This run uses the ASAP7 PDK with modified .lib files. The gates' delay, capacitance and power values were changed, so the results differ from those of the original ASAP7. The other PDK files (.lef, .gds, wire RC) are unchanged.

### src/rtl/rbz_spi_pkg.sv
// Shared definitions for the rbzero SPI master: command width,
// rbzero command codes and the controller state encoding.
package rbz_spi_pkg;

  // Width of the command field that leads every frame.
  localparam int CMD_W = 4;

  // rbzero slave-port command codes.
  localparam logic [CMD_W-1:0] CMD_REG_WRITE  = 4'h0;
  localparam logic [CMD_W-1:0] CMD_VEC_WRITE  = 4'h1;
  localparam logic [CMD_W-1:0] CMD_REG_BURST  = 4'h2;
  localparam logic [CMD_W-1:0] CMD_VEC_RESET  = 4'hF;

  // Controller states; each non-IDLE state lasts one programmable phase.
  typedef enum logic [2:0] {
    IDLE,
    SETUP,
    HIGH,
    LOW,
    HOLD,
    GAP
  } spi_state_e;

endpackage

### src/rtl/rbz_spi_phase_timer.sv
// Phase timer: down-counter reloaded with DIV-1 on load_i.
// tick_o is high in the last cycle of a DIV-cycle phase.
module rbz_spi_phase_timer #(
  parameter int DIV = 4
) (
  input  logic clk,
  input  logic rst_n,
  input  logic load_i,
  output logic tick_o
);

  localparam int CNT_W = $clog2(DIV);
  localparam logic [CNT_W-1:0] RELOAD = CNT_W'(DIV - 1);

  if (DIV < 2) begin : g_div_check
    $error("rbz_spi_phase_timer: DIV must be at least 2");
  end

  logic [CNT_W-1:0] cnt_q, cnt_d;

  // Reload on a state change, otherwise count down and rest at zero.
  always_comb begin
    cnt_d = cnt_q;
    if (load_i) begin
      cnt_d = RELOAD;
    end else if (cnt_q != '0) begin
      cnt_d = cnt_q - 1'b1;
    end
  end

  // Counter register.
  always_ff @(posedge clk or negedge rst_n) begin
    if (!rst_n) begin
      cnt_q <= '0;
    end else begin
      cnt_q <= cnt_d;
    end
  end

  assign tick_o = (cnt_q == '0);

endmodule

### src/rtl/rbz_spi_master.sv
// Mode-0 SPI master that serialises {command, payload} register-write
// frames for the rbzero slave ports. One frame per valid/ready handshake.
module rbz_spi_master #(
  parameter int CMD_W  = rbz_spi_pkg::CMD_W,
  parameter int DATA_W = 64,
  parameter int DIV    = 4,
  parameter int LEN_W  = $clog2(DATA_W + 1)
) (
  input  logic              clk,
  input  logic              rst_n,
  input  logic              i_valid,
  output logic              o_ready,
  input  logic [CMD_W-1:0]  i_cmd,
  input  logic [DATA_W-1:0] i_data,
  input  logic [LEN_W-1:0]  i_len,
  input  logic              i_abort,
  output logic              o_done,
  output logic              o_sclk,
  output logic              o_mosi,
  output logic              o_ss_n
);

  import rbz_spi_pkg::*;

  localparam int SR_W  = CMD_W + DATA_W;
  localparam int REM_W = $clog2(SR_W + 1);

  if (DIV < 2) begin : g_div_check
    $error("rbz_spi_master: DIV must be at least 2");
  end

  spi_state_e       state_q, state_d;
  logic [SR_W-1:0]  sr_q, sr_d;
  logic [REM_W-1:0] rem_q, rem_d;
  logic             sclk_q, sclk_d;
  logic             mosi_q, mosi_d;
  logic             ss_n_q, ss_n_d;
  logic             ready_q, ready_d;
  logic             done_q, done_d;
  logic             tmr_load;
  logic             tmr_tick;

  logic [LEN_W-1:0]  len_eff;
  logic [DATA_W-1:0] data_al;
  logic [REM_W-1:0]  n_bits;

  rbz_spi_phase_timer #(
    .DIV (DIV)
  ) u_timer (
    .clk    (clk),
    .rst_n  (rst_n),
    .load_i (tmr_load),
    .tick_o (tmr_tick)
  );

  // Clamp the length and left-align the payload so the first payload bit
  // follows the command LSB directly in the shift register.
  always_comb begin
    len_eff = (i_len > LEN_W'(DATA_W)) ? LEN_W'(DATA_W) : i_len;
    data_al = i_data << (LEN_W'(DATA_W) - len_eff);
    n_bits  = REM_W'(CMD_W) + REM_W'(len_eff);
  end

  // Next-state and registered-output logic; every transition reloads the timer.
  always_comb begin
    state_d  = state_q;
    sr_d     = sr_q;
    rem_d    = rem_q;
    sclk_d   = sclk_q;
    mosi_d   = mosi_q;
    ss_n_d   = ss_n_q;
    ready_d  = 1'b0;
    done_d   = 1'b0;
    tmr_load = 1'b0;

    case (state_q)
      IDLE: begin
        ready_d = 1'b1;
        if (i_valid && ready_q) begin
          state_d  = SETUP;
          sr_d     = {i_cmd, data_al};
          rem_d    = n_bits;
          ss_n_d   = 1'b0;
          sclk_d   = 1'b0;
          mosi_d   = i_cmd[CMD_W-1];
          ready_d  = 1'b0;
          tmr_load = 1'b1;
        end
      end
      SETUP: begin
        if (tmr_tick) begin
          state_d  = HIGH;
          sclk_d   = 1'b1;
          tmr_load = 1'b1;
        end
      end
      HIGH: begin
        if (tmr_tick) begin
          sclk_d   = 1'b0;
          tmr_load = 1'b1;
          if (rem_q > REM_W'(1)) begin
            // Falling edge: present the next bit for the following rise.
            state_d = LOW;
            sr_d    = sr_q << 1;
            mosi_d  = sr_q[SR_W-2];
            rem_d   = rem_q - 1'b1;
          end else begin
            // Last bit keeps driving mosi through HOLD for slave hold time.
            state_d = HOLD;
            rem_d   = '0;
          end
        end
      end
      LOW: begin
        if (tmr_tick) begin
          state_d  = HIGH;
          sclk_d   = 1'b1;
          tmr_load = 1'b1;
        end
      end
      HOLD: begin
        if (tmr_tick) begin
          state_d  = GAP;
          ss_n_d   = 1'b1;
          mosi_d   = 1'b0;
          tmr_load = 1'b1;
        end
      end
      GAP: begin
        if (tmr_tick) begin
          state_d  = IDLE;
          ready_d  = 1'b1;
          done_d   = 1'b1;
          tmr_load = 1'b1;
        end
      end
      default: begin
        state_d = IDLE;
        ready_d = 1'b1;
        ss_n_d  = 1'b1;
        sclk_d  = 1'b0;
        mosi_d  = 1'b0;
      end
    endcase

    // Abort releases the bus immediately and finishes through GAP so the
    // slave still sees the normal inter-frame deselect time.
    if (i_abort && (state_q != IDLE) && (state_q != GAP)) begin
      state_d  = GAP;
      sclk_d   = 1'b0;
      ss_n_d   = 1'b1;
      mosi_d   = 1'b0;
      rem_d    = '0;
      ready_d  = 1'b0;
      done_d   = 1'b0;
      tmr_load = 1'b1;
    end
  end

  // State, datapath and output registers; reset deselects the slave at once.
  always_ff @(posedge clk or negedge rst_n) begin
    if (!rst_n) begin
      state_q <= IDLE;
      sr_q    <= '0;
      rem_q   <= '0;
      sclk_q  <= 1'b0;
      mosi_q  <= 1'b0;
      ss_n_q  <= 1'b1;
      ready_q <= 1'b1;
      done_q  <= 1'b0;
    end else begin
      state_q <= state_d;
      sr_q    <= sr_d;
      rem_q   <= rem_d;
      sclk_q  <= sclk_d;
      mosi_q  <= mosi_d;
      ss_n_q  <= ss_n_d;
      ready_q <= ready_d;
      done_q  <= done_d;
    end
  end

  assign o_sclk  = sclk_q;
  assign o_mosi  = mosi_q;
  assign o_ss_n  = ss_n_q;
  assign o_ready = ready_q;
  assign o_done  = done_q;

endmodule

### config.mk
export PLATFORM = asap7
export DESIGN_NAME = rbz_spi_master
export DESIGN_NICKNAME = d
export VERILOG_FILES = /design/src/rtl/rbz_spi_pkg.sv /design/src/rtl/rbz_spi_phase_timer.sv /design/src/rtl/rbz_spi_master.sv
export SDC_FILE = /design/constraint.sdc
export NUM_CORES = 1
export LEC_CHECK = 0
export ABC_AREA = 1
export BUFFER_PORTS_ARGS = -buffer_cell BUFx2_ASAP7_75t_R
export CAP_MARGIN = 15
export CORE_MARGIN = 0.75
export CORE_UTILIZATION = 40
export CORNER = TC
export DETAILED_ROUTE_END_ITERATION = 12
export GPL_TIMING_DRIVEN = 0
export HOLD_SLACK_MARGIN = 15.0
export SYNTH_ARGS = -nofsm -noshare
export SYNTH_HDL_FRONTEND = slang
export SYNTH_SLANG_ARGS = --single-unit
export TC_NLDM_LIB_FILES = /design/modified/asap7sc7p5t_AO_RVT_TT_nldm_211120.lib /design/modified/asap7sc7p5t_INVBUF_RVT_TT_nldm_220122.lib /design/modified/asap7sc7p5t_OA_RVT_TT_nldm_211120.lib /design/modified/asap7sc7p5t_SIMPLE_RVT_TT_nldm_211120.lib /design/modified/asap7sc7p5t_SEQ_RVT_TT_nldm_220123.lib
### constraint.sdc
# times in ps, capacitances in fF
create_clock -name clk -period 510 [get_ports clk]
set_clock_uncertainty 10 [all_clocks]
set_input_delay 51 -clock clk [delete_from_list [all_inputs] [get_ports clk]]
set_output_delay 51 -clock clk [all_outputs]
set_load 5 [all_outputs]
### asap7_excerpts/config.mk
# Excerpt of asap7/config.mk
# The design's config.mk overrides what is set with ?=.
export DONT_USE_CELLS          = *x1p*_ASAP7* *xp*_ASAP7*
export DONT_USE_CELLS          += SDF* ICG*
export IO_PLACER_H             ?= M4
export IO_PLACER_V             ?= M5
export MIN_ROUTING_LAYER       ?= M2
export MIN_CLK_ROUTING_LAYER   ?= M4
export MAX_ROUTING_LAYER       ?= M7
### asap7_excerpts/tech.lef
# Excerpt of asap7/lef/asap7_tech_1x_201209.lef
LAYER M1
  TYPE ROUTING ;
  DIRECTION VERTICAL ;
  PITCH 0.036 ;
  WIDTH 0.018 ;
END M1
LAYER M2
  TYPE ROUTING ;
  DIRECTION HORIZONTAL ;
  WIDTH 0.018 ;
  PITCH 0.045 0.036 ;
END M2
LAYER M3
  TYPE ROUTING ;
  DIRECTION VERTICAL ;
  PITCH 0.036 ;
  WIDTH 0.018 ;
END M3
LAYER M4
  TYPE ROUTING ;
  DIRECTION HORIZONTAL ;
  PITCH 0.048 ;
  WIDTH 0.024 ;
END M4
LAYER M5
  TYPE ROUTING ;
  DIRECTION VERTICAL ;
  PITCH 0.048 ;
  WIDTH 0.024 ;
END M5
LAYER M6
  TYPE ROUTING ;
  DIRECTION HORIZONTAL ;
  PITCH 0.064 ;
  WIDTH 0.032 ;
END M6
LAYER M7
  TYPE ROUTING ;
  DIRECTION VERTICAL ;
  PITCH 0.064 ;
  WIDTH 0.032 ;
  TYPE ROUTING ;
  DIRECTION VERTICAL ;
END M7
# Excerpt of asap7/lef/asap7sc7p5t_28_R_1x_220121a.lef
SITE asap7sc7p5t
  CLASS CORE ;
  SIZE 0.054 BY 0.270 ;
END asap7sc7p5t
### asap7_excerpts/setRC.tcl
# Excerpt of asap7/setRC.tcl
# Resistance in kohm and capacitance in fF, per um of wire. Final timing uses extracted values instead.
set_layer_rc -layer M2 -resistance 4.62311E-02 -capacitance 1.84542E-01
set_layer_rc -layer M3 -resistance 3.63251E-02 -capacitance 1.53955E-01
set_layer_rc -layer M4 -resistance 2.03083E-02 -capacitance 1.89434E-01
set_layer_rc -layer M5 -resistance 1.93005E-02 -capacitance 1.71593E-01
set_layer_rc -layer M6 -resistance 1.18619E-02 -capacitance 1.76146E-01
set_layer_rc -layer M7 -resistance 1.25311E-02 -capacitance 1.47030E-01
set_wire_rc -signal -resistance 3.23151E-02 -capacitance 1.73323E-01
set_wire_rc -clock -resistance 5.13971E-02 -capacitance 1.44549E-01
### asap7_excerpts/modified/cells.lib
/* Modified .lib (not the original ASAP7 values) */
/* Excerpt of the modified library that the flow read. Cells: for some kinds of gate, the type with
   the most total area after synthesis of run 1. It also covers part of the worst setup path after
   layout of run 1. Delay tables are given for some arcs of that path, cut to the rows and columns
   near its slews and loads. Where several tables fit an arc's edges, the slowest sets its delay;
   tables that set no delay on this path are left out. Further tables are examples, with their first
   few index points only. All files have the units and conditions of the first. Other cells,
   attributes and tables are omitted. */
/* /design/modified/asap7sc7p5t_AO_RVT_TT_nldm_211120.lib (modified) */
library (asap7sc7p5t_AO_RVT_TT_nldm_211120) {
  delay_model : table_lookup;
  capacitive_load_unit (1,ff);
  leakage_power_unit : "1pW";
  time_unit : "1ps";
  voltage_unit : "1V";
  nom_voltage : 0.7;
  lu_table_template (delay_template_7x7_x1) {
    variable_1 : input_net_transition;
    variable_2 : total_output_net_capacitance;
  }
  power_lut_template (power_template_7x7_x1) {
    variable_1 : input_transition_time;
    variable_2 : total_output_net_capacitance;
  }
  cell (AOI21x1_ASAP7_75t_R) {
    area : 0.11664;
    leakage_power () {
      value : 138.385;
    }
    pin (Y) {
      direction : output;
      function : "(!A1 * !B) + (!A2 * !B)";
      timing () {
        related_pin : "A2";
        timing_sense : negative_unate;
        timing_type : combinational;
        cell_rise (delay_template_7x7_x1) {
          index_1 ("10, 20");
          index_2 ("0.36, 0.72");
          values ( \
            "9.89885, 11.276", \
            "12.095, 13.6928" \
          );
        }
      }
      internal_power () {
        related_pin : "B";
        when : "(!A1 * !A2)";
        rise_power (power_template_7x7_x1) {
          index_1 ("5, 10, 20");
          index_2 ("0.36, 0.72, 1.44");
          values ( \
            "0.451509, 0.458535, 0.467108", \
            "0.441283, 0.450021, 0.457926", \
            "0.440817, 0.440708, 0.443451" \
          );
        }
      }
    }
    pin (A1) {
      direction : input;
      capacitance : 1.15702;
    }
    pin (A2) {
      direction : input;
      capacitance : 1.00182;
    }
    pin (B) {
      direction : input;
      capacitance : 1.17974;
    }
  }
}
/* /design/modified/asap7sc7p5t_INVBUF_RVT_TT_nldm_220122.lib (modified) */
library (asap7sc7p5t_INVBUF_RVT_TT_nldm_211120) {
  lu_table_template (delay_template_7x7_x1) {
    variable_1 : input_net_transition;
    variable_2 : total_output_net_capacitance;
  }
  cell (BUFx2_ASAP7_75t_R) {
    area : 0.0729;
    leakage_power () {
      value : 133.697;
    }
    pin (Y) {
      direction : output;
      function : "A";
      timing () {
        related_pin : "A";
        timing_sense : positive_unate;
        timing_type : combinational;
        cell_rise (delay_template_7x7_x1) {
          index_1 ("5, 10, 20");
          index_2 ("1.44, 2.88, 5.76, 11.52");
          values ( \
            "16.4535, 19.6749, 25.4798, 36.5932", \
            "18.1807, 21.3344, 27.2457, 38.2929", \
            "21.3194, 24.4944, 30.2737, 41.3183" \
          );
        }
      }
    }
    pin (A) {
      direction : input;
      capacitance : 0.373995;
    }
  }
  cell (INVx1_ASAP7_75t_R) {
    area : 0.04374;
    leakage_power () {
      value : 47.0661;
    }
    pin (Y) {
      direction : output;
      function : "!A";
    }
    pin (A) {
      direction : input;
      capacitance : 0.613729;
    }
  }
  cell (INVx2_ASAP7_75t_R) {
    area : 0.05832;
    pin (Y) {
      direction : output;
      function : "!A";
      timing () {
        related_pin : "A";
        timing_sense : negative_unate;
        timing_type : combinational;
        cell_fall (delay_template_7x7_x1) {
          index_1 ("40, 80");
          index_2 ("1.44, 2.88, 5.76, 11.52");
          values ( \
            "19.5297, 26.7758, 37.5588, 53.8828", \
            "25.4811, 35.5045, 50.5928, 72.4935" \
          );
        }
      }
    }
    pin (A) {
      direction : input;
      capacitance : 1.18088;
    }
  }
}
/* /design/modified/asap7sc7p5t_OA_RVT_TT_nldm_211120.lib (modified) */
library (asap7sc7p5t_OA_RVT_TT_nldm_211120) {
  lu_table_template (delay_template_7x7_x1) {
    variable_1 : input_net_transition;
    variable_2 : total_output_net_capacitance;
  }
  cell (OA21x2_ASAP7_75t_R) {
    area : 0.10206;
    pin (Y) {
      direction : output;
      function : "(A1 * B) + (A2 * B)";
      timing () {
        related_pin : "B";
        timing_sense : positive_unate;
        timing_type : combinational;
        when : "(A1 * !A2)";
        cell_rise (delay_template_7x7_x1) {
          index_1 ("10, 20, 40, 80");
          index_2 ("1.44, 2.88");
          values ( \
            "31.4327, 36.4689", \
            "34.5684, 39.5964", \
            "40.1344, 45.2236", \
            "48.488, 53.7156" \
          );
        }
      }
    }
    pin (A1) {
      direction : input;
      capacitance : 0.410466;
    }
    pin (A2) {
      direction : input;
      capacitance : 0.432819;
    }
    pin (B) {
      direction : input;
      capacitance : 0.423764;
    }
  }
  cell (OAI21x1_ASAP7_75t_R) {
    area : 0.11664;
    leakage_power () {
      value : 133.081;
    }
    pin (Y) {
      direction : output;
      function : "(!A1 * !A2) + (!B)";
    }
    pin (A1) {
      direction : input;
      capacitance : 0.823176;
    }
    pin (A2) {
      direction : input;
      capacitance : 0.704848;
    }
    pin (B) {
      direction : input;
      capacitance : 0.925511;
    }
  }
}
/* /design/modified/asap7sc7p5t_SIMPLE_RVT_TT_nldm_211120.lib (modified) */
library (asap7sc7p5t_SIMPLE_RVT_TT_nldm_211120) {
  lu_table_template (delay_template_7x7_x1) {
    variable_1 : input_net_transition;
    variable_2 : total_output_net_capacitance;
  }
  power_lut_template (power_template_7x7_x1) {
    variable_1 : input_transition_time;
    variable_2 : total_output_net_capacitance;
  }
  cell (AND2x2_ASAP7_75t_R) {
    area : 0.08748;
    leakage_power () {
      value : 91.3695;
    }
    pin (Y) {
      direction : output;
      function : "(A * B)";
    }
    pin (A) {
      direction : input;
      capacitance : 0.381828;
    }
    pin (B) {
      direction : input;
      capacitance : 0.415794;
    }
  }
  cell (AND3x1_ASAP7_75t_R) {
    area : 0.08748;
    pin (Y) {
      direction : output;
      function : "(A * B * C)";
      timing () {
        related_pin : "C";
        timing_sense : positive_unate;
        timing_type : combinational;
        cell_rise (delay_template_7x7_x1) {
          index_1 ("20, 40");
          index_2 ("2.88, 5.76");
          values ( \
            "35.4895, 47.0614", \
            "38.518, 50.1458" \
          );
        }
      }
    }
    pin (A) {
      direction : input;
      capacitance : 0.465906;
    }
    pin (B) {
      direction : input;
      capacitance : 0.436882;
    }
    pin (C) {
      direction : input;
      capacitance : 0.436309;
    }
  }
  cell (NAND2x1_ASAP7_75t_R) {
    area : 0.08748;
    leakage_power () {
      value : 78.4625;
    }
    pin (Y) {
      direction : output;
      function : "(!A) + (!B)";
      timing () {
        related_pin : "B";
        timing_sense : negative_unate;
        timing_type : combinational;
        cell_rise (delay_template_7x7_x1) {
          index_1 ("40, 80");
          index_2 ("2.88, 5.76, 11.52");
          values ( \
            "28.3919, 39.7254, 61.3717", \
            "38.6517, 53.0884, 75.4195" \
          );
        }
      }
      internal_power () {
        related_pin : "B";
        rise_power (power_template_7x7_x1) {
          index_1 ("5, 10");
          index_2 ("0.72, 1.44");
          values ( \
            "0.267575, 0.278219", \
            "0.257048, 0.265388" \
          );
        }
      }
    }
    pin (A) {
      direction : input;
      capacitance : 0.901067;
    }
    pin (B) {
      direction : input;
      capacitance : 0.901201;
    }
  }
  cell (NOR2x1_ASAP7_75t_R) {
    area : 0.08748;
    leakage_power () {
      value : 84.5247;
    }
    pin (Y) {
      direction : output;
      function : "(!A * !B)";
      timing () {
        related_pin : "B";
        timing_sense : negative_unate;
        timing_type : combinational;
        cell_fall (delay_template_7x7_x1) {
          index_1 ("5, 10, 20, 40");
          index_2 ("2.88, 5.76");
          values ( \
            "19.1177, 31.2998", \
            "21.3782, 33.5123", \
            "25.8271, 38.0887", \
            "34.0656, 47.3119" \
          );
        }
      }
    }
    pin (A) {
      direction : input;
      capacitance : 0.730993;
    }
    pin (B) {
      direction : input;
      capacitance : 0.742541;
    }
  }
  cell (OR2x2_ASAP7_75t_R) {
    area : 0.08748;
    leakage_power () {
      value : 132.164;
    }
    pin (Y) {
      direction : output;
      function : "(A) + (B)";
      timing () {
        related_pin : "A";
        timing_sense : positive_unate;
        timing_type : combinational;
        cell_rise (delay_template_7x7_x1) {
          index_1 ("5, 10");
          index_2 ("1.44, 2.88, 5.76");
          values ( \
            "19.6246, 23.203, 29.6043", \
            "21.4958, 25.0911, 31.4954" \
          );
        }
      }
    }
    pin (A) {
      direction : input;
      capacitance : 0.380038;
    }
    pin (B) {
      direction : input;
      capacitance : 0.390573;
    }
  }
  cell (TIEHIx1_ASAP7_75t_R) {
    area : 0.04374;
    leakage_power () {
      value : 0.596246;
    }
    pin (H) {
      direction : output;
      function : "1";
    }
  }
  cell (XOR2x2_ASAP7_75t_R) {
    area : 0.16038;
    leakage_power () {
      value : 162.721;
    }
    pin (Y) {
      direction : output;
      function : "(A * !B) + (!A * B)";
      timing () {
        related_pin : "A";
        timing_sense : positive_unate;
        timing_type : combinational;
        when : "!B";
        cell_rise (delay_template_7x7_x1) {
          index_1 ("5, 10");
          index_2 ("1.44, 2.88, 5.76");
          values ( \
            "33.1482, 38.7699, 48.4047", \
            "34.884, 40.502, 50.1366" \
          );
        }
      }
    }
    pin (A) {
      direction : input;
      capacitance : 0.939254;
    }
    pin (B) {
      direction : input;
      capacitance : 0.991472;
    }
  }
}
/* /design/modified/asap7sc7p5t_SEQ_RVT_TT_nldm_220123.lib (modified) */
library (asap7sc7p5t_SEQ_RVT_TT_nldm_220123) {
  lu_table_template (delay_template_7x7) {
    variable_1 : input_net_transition;
    variable_2 : total_output_net_capacitance;
  }
  power_lut_template (passive_power_template_7x1) {
    variable_1 : input_transition_time;
  }
  cell (DFFASRHQNx1_ASAP7_75t_R) {
    area : 0.37908;
    leakage_power () {
      value : 253.928;
    }
    pin (QN) {
      direction : output;
      function : "IQN";
      timing () {
        related_pin : "CLK";
        timing_sense : non_unate;
        timing_type : rising_edge;
        cell_rise (delay_template_7x7) {
          index_1 ("10, 20, 40");
          index_2 ("0.72, 1.44");
          values ( \
            "56.7214, 62.2693", \
            "60.3117, 65.8781", \
            "66.2814, 71.8307" \
          );
        }
      }
    }
    pin (CLK) {
      direction : input;
      capacitance : 0.361061;
      internal_power () {
        when : "(!D * !RESETN * !SETN * !QN)";
        rise_power (passive_power_template_7x1) {
          index_1 ("5, 10, 20");
          values ( \
            "0.456594, 0.451625, 0.44328" \
          );
        }
      }
    }
    pin (D) {
      direction : input;
      capacitance : 0.43811;
    }
    pin (RESETN) {
      direction : input;
      capacitance : 0.577036;
    }
    pin (SETN) {
      direction : input;
      capacitance : 0.841971;
    }
    ff (IQN,IQNN) {
      clear : "!SETN";
      clocked_on : "CLK";
      next_state : "!D";
      preset : "!RESETN";
    }
  }
}
The following results are with the modified .lib, not the original.
# ---- Use of the excerpt's cells after synthesis of run 1
# cell_type n area_um2
set synth_cell_usage {}
lappend synth_cell_usage {DFFASRHQNx1 84 31.843}
lappend synth_cell_usage {NAND2x1 307 26.856}
lappend synth_cell_usage {AOI21x1 160 18.662}
lappend synth_cell_usage {OAI21x1 72 8.398}
lappend synth_cell_usage {BUFx2 80 5.832}
lappend synth_cell_usage {AND2x2 61 5.336}
lappend synth_cell_usage {INVx1 82 3.587}
lappend synth_cell_usage {OA21x2 35 3.572}
lappend synth_cell_usage {AND3x1 36 3.149}
lappend synth_cell_usage {NOR2x1 24 2.100}
lappend synth_cell_usage {XOR2x2 8 1.283}
lappend synth_cell_usage {OR2x2 14 1.225}
lappend synth_cell_usage {INVx2 1 0.058}
lappend synth_cell_usage {TIEHIx1 1 0.044}
lappend synth_cell_usage {{types not in the excerpt (20)} 361 45.315}
lappend synth_cell_usage {total 1326 157.260}

# ---- Slew, load and delay along the final worst setup path of run 1
# Extracted parasitics: loads include the wires, and delays are computed at the effective capacitance, not at the whole load.
dict set report layout_launch {
  kind {reg-to-reg}
  launch_clk_at_ps 59.6
}
# cell_type pins edges input_wire_delay_ps input_slew_ps load_fF arc_delay_ps
set layout_arcs {}
lappend layout_arcs {DFFASRHQNx1 CLK->QN rise->rise 0.0 24.1 0.44 59.4}
lappend layout_arcs {BUFx2 A->Y rise->rise 0.0 17.0 5.51 28.5}
lappend layout_arcs {AND3x1 C->Y rise->rise 0.7 28.0 3.44 38.8}
lappend layout_arcs {OA21x2 B->Y rise->rise 0.4 36.2 2.45 42.5}
lappend layout_arcs {AO21x1 B->Y rise->rise 0.4 23.4 1.43 21.5}
lappend layout_arcs {NOR2x1 B->Y rise->fall 0.2 17.3 4.07 29.5}
lappend layout_arcs {NAND2x1 B->Y fall->rise 0.2 45.8 7.91 49.0}
lappend layout_arcs {INVx2 A->Y rise->fall 2.3 75.9 4.29 41.6}
lappend layout_arcs {BUFx2 A->Y fall->fall 0.2 50.8 12.87 49.4}
lappend layout_arcs {OAI21x1 B->Y fall->rise 3.5 50.8 2.06 27.9}
lappend layout_arcs {AOI21x1 B->Y rise->fall 0.4 42.6 1.15 16.1}
lappend layout_arcs {AOI21x1 A2->Y fall->rise 0.1 17.9 0.61 12.7}
dict set report layout_capture {
  t_arrival_ps 484.9
  required_time_ps 540.3
  path_slack_ps 55.4
}

The following results are with the modified .lib, not the original.
==> results of run 1 <==
==> where the power goes <==
part	internal, mW	switching (mW)	total (mW)
registers	0.583	0.0590	0.642
clock network	0.105	0.0607	0.165
logic	0.613	0.531	1.14
==> critical path, stage by stage (launching register included) <==
cell and delay, ps:
DFFASRHQNx1 59, BUFx2 28, AND3x1 39, OA21x2 42, AO21x1 22, NOR2x1 30
NAND2x1 49, INVx2 42, BUFx2 49, OAI21x1 28, AOI21x1 16, AOI21x1 13
==> final cells by class <==
type / count / share of cell area [%]
clock inverter: 3 / 0.142
multi-input combinational: 1052 / 65.1
inverter: 85 / 2.19
sequential: 84 / 18.3
clock buffer: 13 / 1.01
buffer: 104 / 4.75
tap: 146 / 2.45
tie: 84 / 2.11
timing repair buffer: 88 / 3.97
==> path summary, 6_finish.rpt <==
path                       slack [ps]       end       start  cells after the start
min in group asynchronous          32  sr_q[15]       rst_n                      5
min                                26  sr_q[64]    i_cmd[0]                      3
max reg2reg                        55  sr_q[48]  state_q[2]                     11
max in group asynchronous         404  sr_q[62]       rst_n                      6
min reg2reg                        49   sr_q[1]     sr_q[1]                      1
max                                55  sr_q[48]  state_q[2]                     11
==> sequential cells by signal, summed over array words and instances (netlist names) <==
register / count
o_ss_n: 1
o_done: 1
o_mosi: 1
o_sclk: 1
rem_q: 7
state_q: 3
sr_q: 67
o_ready: 1
u_timer.cnt_q: 2
==> timing repair <==
item,in CTS,in global routing
hold buffers,1,4
setup buffers,0,0
hold endpoints to repair,1,21
resized for setup,0,0
==> metal layers <==
metal / vias up / part of all wire (%) / wire [um] / global-route usage (%)
M3: 658 / 50 / 2190 / 23.8
M2: 7226 / 40 / 1740 / 27.7
M1: 4760 / - / - / -
M5: 0 / 1.7 / 74 / 1.82
M7: - / 0 / 0 / 0
M6: 0 / 0 / 0 / 0
M4: 58 / 7.7 / 334 / 1.52
==> synth_stat cells <==
| cell | number |
|---|---|
| XNOR2x2 | 4 |
| OR3x1 | 14 |
| XOR2x2 | 8 |
| NOR2x1 | 24 |
| BUFx12f | 1 |
| BUFx3 | 19 |
| AOI21x1 | 160 |
| AND5x1 | 1 |
| DFFASRHQNx1 | 84 |
| BUFx2 | 80 |
| AO22x1 | 12 |
| AO21x1 | 122 |
| BUFx6f | 2 |
| INVx5 | 1 |
| INVx1 | 82 |
| AND3x1 | 36 |
| INVx3 | 1 |
| OR2x2 | 14 |
| NAND3x1 | 145 |
| OR4x1 | 1 |
| BUFx4f | 1 |
| NAND2x2 | 1 |
| INVx2 | 1 |
| OA21x2 | 35 |
| OR5x1 | 1 |
| BUFx4 | 1 |
| NAND2x1 | 307 |
| AND4x1 | 3 |
| AND2x2 | 61 |
| OAI21x1 | 72 |
| TIEHIx1 | 1 |
| AO32x1 | 3 |
| AOI22x1 | 26 |
| AOI221x1 | 2 |
==> stage by stage <==
| step | util [%] | total power, mW | setup WS (ps) | instance area, um2 | hold WS [ps] |
|---|---|---|---|---|---|
| 6_report | 44.6 | 1.95 | 55.4 | 174 | 25.6 |
| 5_1_grt | 44.6 | 2.00 | 34.9 | 174 | 21.2 |
| 4_1_cts | 44.3 | 1.95 | 60.1 | 173 | 22.7 |
| 3_5_place_dp | 43.8 | 1.79 | 67.2 | 171 | 49.2 |
| 3_3_place_gp | 43.8 | 1.78 | 69.7 | 171 | 49.8 |
| 2_1_floorplan | - | 1.64 | 128 | 161 | 12.5 |
==> cell families after synthesis <==
kind of cell / synth area share, %
AO/OA/AOI/OAI: 30.2
XOR/XNOR: 1.22
buffers and inverters: 7.69
flip-flops: 20.2
other: 0.0278
AND/OR/NAND/NOR: 40.7
==> run summary, run 1 <==
status: finished, final reports clean
final weighted congestion in routability-driven placement: 0.597
drt pass-1 iters: 3
Yosys warnings: 1
Synth Instances: 1,326
PortBufs: 81
CP Launch Type: register
Worst Hold Class: in -> reg
pin count of the biggest net entering global routing: 85
diode count: 0
register bit total from synthesis: 84
Setup TNS: 0 ps
DR vias/cell: 7.66
Layout area overhead: 10.7%
Core Rows: 73
Slew HR: 74.0%
vias: 12,702
Netlist Area Pre-Place: 157 um2
most common cell after layout, fill and taps aside: NAND2x1
vias in the first global route: 11,057
crit path DAT: 485 ps
full die area: 455 um2
Yosys cell types: 34
part of the cycle the worst path needs: 89.1%
Tot GR Track Use: 11.3%
fmax: 2200 MHz
fin cells: 1,659
H-Tree Depth: 3
Data required, critical path: 540 ps
clock latency on the worst-skew pair: 61 ps
Final Hold Viols: 0
crit-path max FO: 10
DR WL/cell: 2.62 um
total routed wirelength: 4.34 mm
Filler cells: 2,206
placed cells: 1,636
Starting Density: 40.3%
worst slew pin tran: 83.1 ps
area occupied by multi-input gates: 113 um2
Die W: 21.3 um
Die Y: 21.3 um
clock edge transition at the registers on the reported setup and hold paths: 24 ps
Seq/Total Area, Yosys: 20.2%
IO Pins: 84
NumNets Final: 1,587
CTS max path bufs: 2
global-route wire length before repair: 6.40 mm
max-slew violation count: 0
worst setup path category: reg -> reg
count of endpoints failing setup in the final report: 0
PD cells: 11,200 nW/um2
post-route ant nets: 0
CTS tree: done
share of layout cells above drive strength 1: 22.1%
leakage: 106 nW
Starting DRT DRC Count: 191
CTS Sinks: 84
Post-Syn Area per Cell: 0.119 um2
Worst VDD drop: 3370 uV
RSZ-0062 raised after global routing: false
# Max-Cap Violations: 0
drt drc: 0
dpl hpwl: 3.64 mm
root cell of the clock tree: BUFx4
synth top area cells: DFFASRHQNx1 (20%), NAND2x1 (17%), NAND3x1 (15%), AOI21x1 (12%), AO21x1 (6.8%)
Crit. End Element: register
most frequent cells in the layout: NAND2x1 (307), BUFx2 (167), AOI21x1 (160)
leading area contributor after synthesis: DFFASRHQNx1
Num CTS Buffers: 9
GRT overflow: 0
register area: 31.8 um2
min cycle time layout: 455 ps
Yosys top cell area share: 20.2%
Core Region: 391 um2
Power figures use the tool's default switching activity.
==> inputs of run 2 (changes only) <==
CORE_UTILIZATION = 30   (was 40)
SYNTH_HIERARCHICAL = 1   (was not set)
SYNTH_MINIMUM_KEEP_SIZE = 0   (was not set)
The following results are with the modified .lib, not the original.
==> run summary, run 2 <==
status: finished, final reports clean (unchanged)
clock latency on the worst-skew pair: 51 ps (was 61 ps)
Filler cells: 2,673 (was 2,206)
FFs w/ async S/R, synth: 100% (unchanged)
Layout area overhead: 10.5% (was 10.7%)
full die area: 640 um2 (was 455 um2)
diode count: 0 (unchanged)
dpl hpwl: 3.91 mm (was 3.64 mm)
vias in the first global route: 11,625 (was 11,057)
fmax: 2420 MHz (was 2200 MHz)
clock edge transition at the registers on the reported setup and hold paths: 17 ps (was 24 ps)
part of the cycle the worst path needs: 80.9% (was 89.1%)
Most flops, register: sr_q (unchanged)
Crit. End Element: register (unchanged)
NumNets Final: 1,671 (was 1,587)
DP Worst Slack: 102 ps (was 67.2 ps)
Slew HR: 60.6% (was 74.0%)
PD cells: 10,800 nW/um2 (was 11,200 nW/um2)
Netlist Area Pre-Place: 170 um2 (was 157 um2)
Largest regs: sr_q: 67 flops, rem_q: 7 flops, state_q: 3 flops (unchanged)
worst setup path category: reg -> reg (unchanged)
# Max-Cap Violations: 0 (unchanged)
WHS: 17.5 ps (was 25.6 ps)
Power Total: 2.02 mW (was 1.95 mW)
most frequent cells in the layout: NAND2x1 (383), NAND3x1 (235), AOI21x1 (172) (was NAND2x1 (307), BUFx2 (167), AOI21x1 (160))
drt pass-1 iters: 4 (was 3)
Die Y: 25.3 um (was 21.3 um)
RSZ-0062 raised after global routing: false (unchanged)
Yosys top cell area share: 22.2% (was 20.2%)
IO Pins: 84 (unchanged)
max-slew violation count: 0 (unchanged)
Main synth FF type: DFFASRHQNx1 (unchanged)
crit-path max FO: 10 (unchanged)
Starting Density: 30.5% (was 40.3%)
crit path DAT: 433 ps (was 485 ps)
H-Tree Depth: 3 (unchanged)
count of endpoints failing setup in the final report: 0 (unchanged)
post-route ant nets: 0 (unchanged)
DR WL/cell: 2.60 um (was 2.62 um)
Data required, critical path: 530 ps (was 540 ps)
Worst VDD drop: 3330 uV (was 3370 uV)
CP Launch Type: register (unchanged)
drt drc: 0 (unchanged)
Die W: 25.3 um (was 21.3 um)
final setup margin: 97.6 ps (was 55.4 ps)
Largest register FFs: 67 (unchanged)
PortBufs: 82 (was 81)
CTS Sinks: 84 (unchanged)
CTS tree: done (unchanged)
final weighted congestion in routability-driven placement: 0.619 (was 0.597)
Setup TNS: 0 ps (unchanged)
Starting DRT DRC Count: 242 (was 191)
Core Region: 558 um2 (was 391 um2)
Num CTS Buffers: 9 (unchanged)
global-route wire length before repair: 6.83 mm (was 6.40 mm)
Core Rows: 87 (was 73)
leading area contributor after synthesis: NAND3x1 (was DFFASRHQNx1)
total routed wirelength: 4.60 mm (was 4.34 mm)
Synth Instances: 1,414 (was 1,326)
synth top area cells: NAND3x1 (22%), NAND2x1 (20%), DFFASRHQNx1 (19%), AOI21x1 (12%), AND2x2 (4.6%) (was DFFASRHQNx1 (20%), NAND2x1 (17%), NAND3x1 (15%), AOI21x1 (12%), AO21x1 (6.8%))
cell area after layout: 188 um2 (was 174 um2)
Tot GR Track Use: 8.61% (was 11.3%)
worst slew pin tran: 126 ps (was 83.1 ps)
share of layout cells above drive strength 1: 22.2% (was 22.1%)
DR vias/cell: 7.42 (was 7.66)
root cell of the clock tree: BUFx8 (was BUFx4)
Post-Syn Area per Cell: 0.120 um2 (was 0.119 um2)
leakage: 111 nW (was 106 nW)
GRT overflow: 0 (unchanged)
most frequent cell after synthesis: NAND2x1 (unchanged)
Worst Hold Class: in -> async (was in -> reg)
CTS max path bufs: 2 (unchanged)
Post-synth top cells: NAND2x1 (383), NAND3x1 (235), AOI21x1 (172), AND2x2 (89), DFFASRHQNx1 (84) (was NAND2x1 (307), AOI21x1 (160), NAND3x1 (145), AO21x1 (122), DFFASRHQNx1 (84))
vias: 13,139 (was 12,702)
Final Hold Viols: 0 (unchanged)
post-CTS sizing: 0 (unchanged)
Seq/Total Area, Yosys: 18.7% (was 20.2%)
Yosys warnings: 33 (was 1)
pin count of the biggest net entering global routing: 34 (was 85)
min cycle time layout: 412 ps (was 455 ps)
register bit total from synthesis: 84 (unchanged)
Yosys cell types: 35 (was 34)
most common cell after layout, fill and taps aside: NAND2x1 (unchanged)
dpl cell area: 185 um2 (was 171 um2)
==> run 2: cell types whose count changed in the layout (fill, tap and decap cells not counted), sizes merged, moves of 8 or more <==
cell,delta
OAI21,-46
AOI22,-23
NAND3,+90
NOR2,+9
AOI211,+8
OR3,+18
AND2,+29
NAND2,+78
AO21,-63
AOI21,+12
OR2,-10
==> run 2: report_power, final <==
part | switching [mW] | internal [mW]
combinational | 0.554 | 0.634
sequential | 0.0482 | 0.588
clock | 0.0659 | 0.129
total | 0.668 | 1.35
==> run 2: worst max-delay path, cell delays in order (launching register included) <==
cell	delay, ps
DFFASRHQNx1	57
BUFx2	32
INVx1	46
AND2x2	38
AO21x1	29
NOR2x1	31
AND2x2	39
BUFx2	30
BUFx3	32
NAND2x1	18
AOI21x1	12
AOI21x1	13
==> run 2: cell families (layout without fill, tap and decap cells) <==
kind of cell	after synthesis	count (layout)	share of synthesized area [%]
and+or+nand+nor	815	815	52.2
AOI/OAI and AO/OA	316	316	20.7
buffers and inverters	192	293	7.75
DFF	84	84	18.7
xor gates and xnor gates	5	5	0.472
other	2	84	0.0515
==> run 2: repair_timing <==
item / CTS / global route
hold buffers: 1 / 0
setup buffers: 0 / 0
hold endpoints to repair: 26 / 0
endpoints found under the setup margin: 0 / 0
==> run 2: per-layer routing <==
metal,GRT usage [%],share of wire [%],wire [um],vias to the layer above
M4,1.25,6.5,301,64
M6,0,0,0,0
M1,-,-,-,4971
M7,0,0,0,-
M3,18.8,52,2390,621
M5,1.39,2.0,91,0
M2,19.9,39,1820,7483
==> run 2: cell type report <==
cell class                 instances  area [um2]  area share, %
buffer                           108        9.36           4.98
tie                               84        3.67           1.96
multi-input combinational       1136         125           66.5
timing repair buffer              85        6.69           3.56
tap                              174        5.07           2.70
clock buffer                      11        2.01           1.07
sequential                        84        31.8           17.0
inverter                          84        3.82           2.03
clock inverter                     5       0.423          0.225
==> run 2: through the flow <==
step,utilization [%],instances
6_report,33.6,1771
5_1_grt,33.6,1771
4_1_cts,33.6,1771
2_1_floorplan,-,1496
3_5_place_dp,33.2,1754
3_3_place_gp,33.1,1752
==> run 2: worst paths after layout <==
kind | slack [ps] | cells past startpoint | end | from
setup / recovery | 98 | 11 | sr_q[53] | state_q[1]
hold / removal | 17 | 2 | sr_q[12] | rst_n
setup reg to reg | 98 | 11 | sr_q[53] | state_q[1]
hold reg to reg | 56 | 1 | u_timer/cnt_q[0] | u_timer/cnt_q[1]
max in group asynchronous | 347 | 4 | o_ss_n | rst_n
min in group clk | 23 | 4 | o_mosi | i_cmd[3]
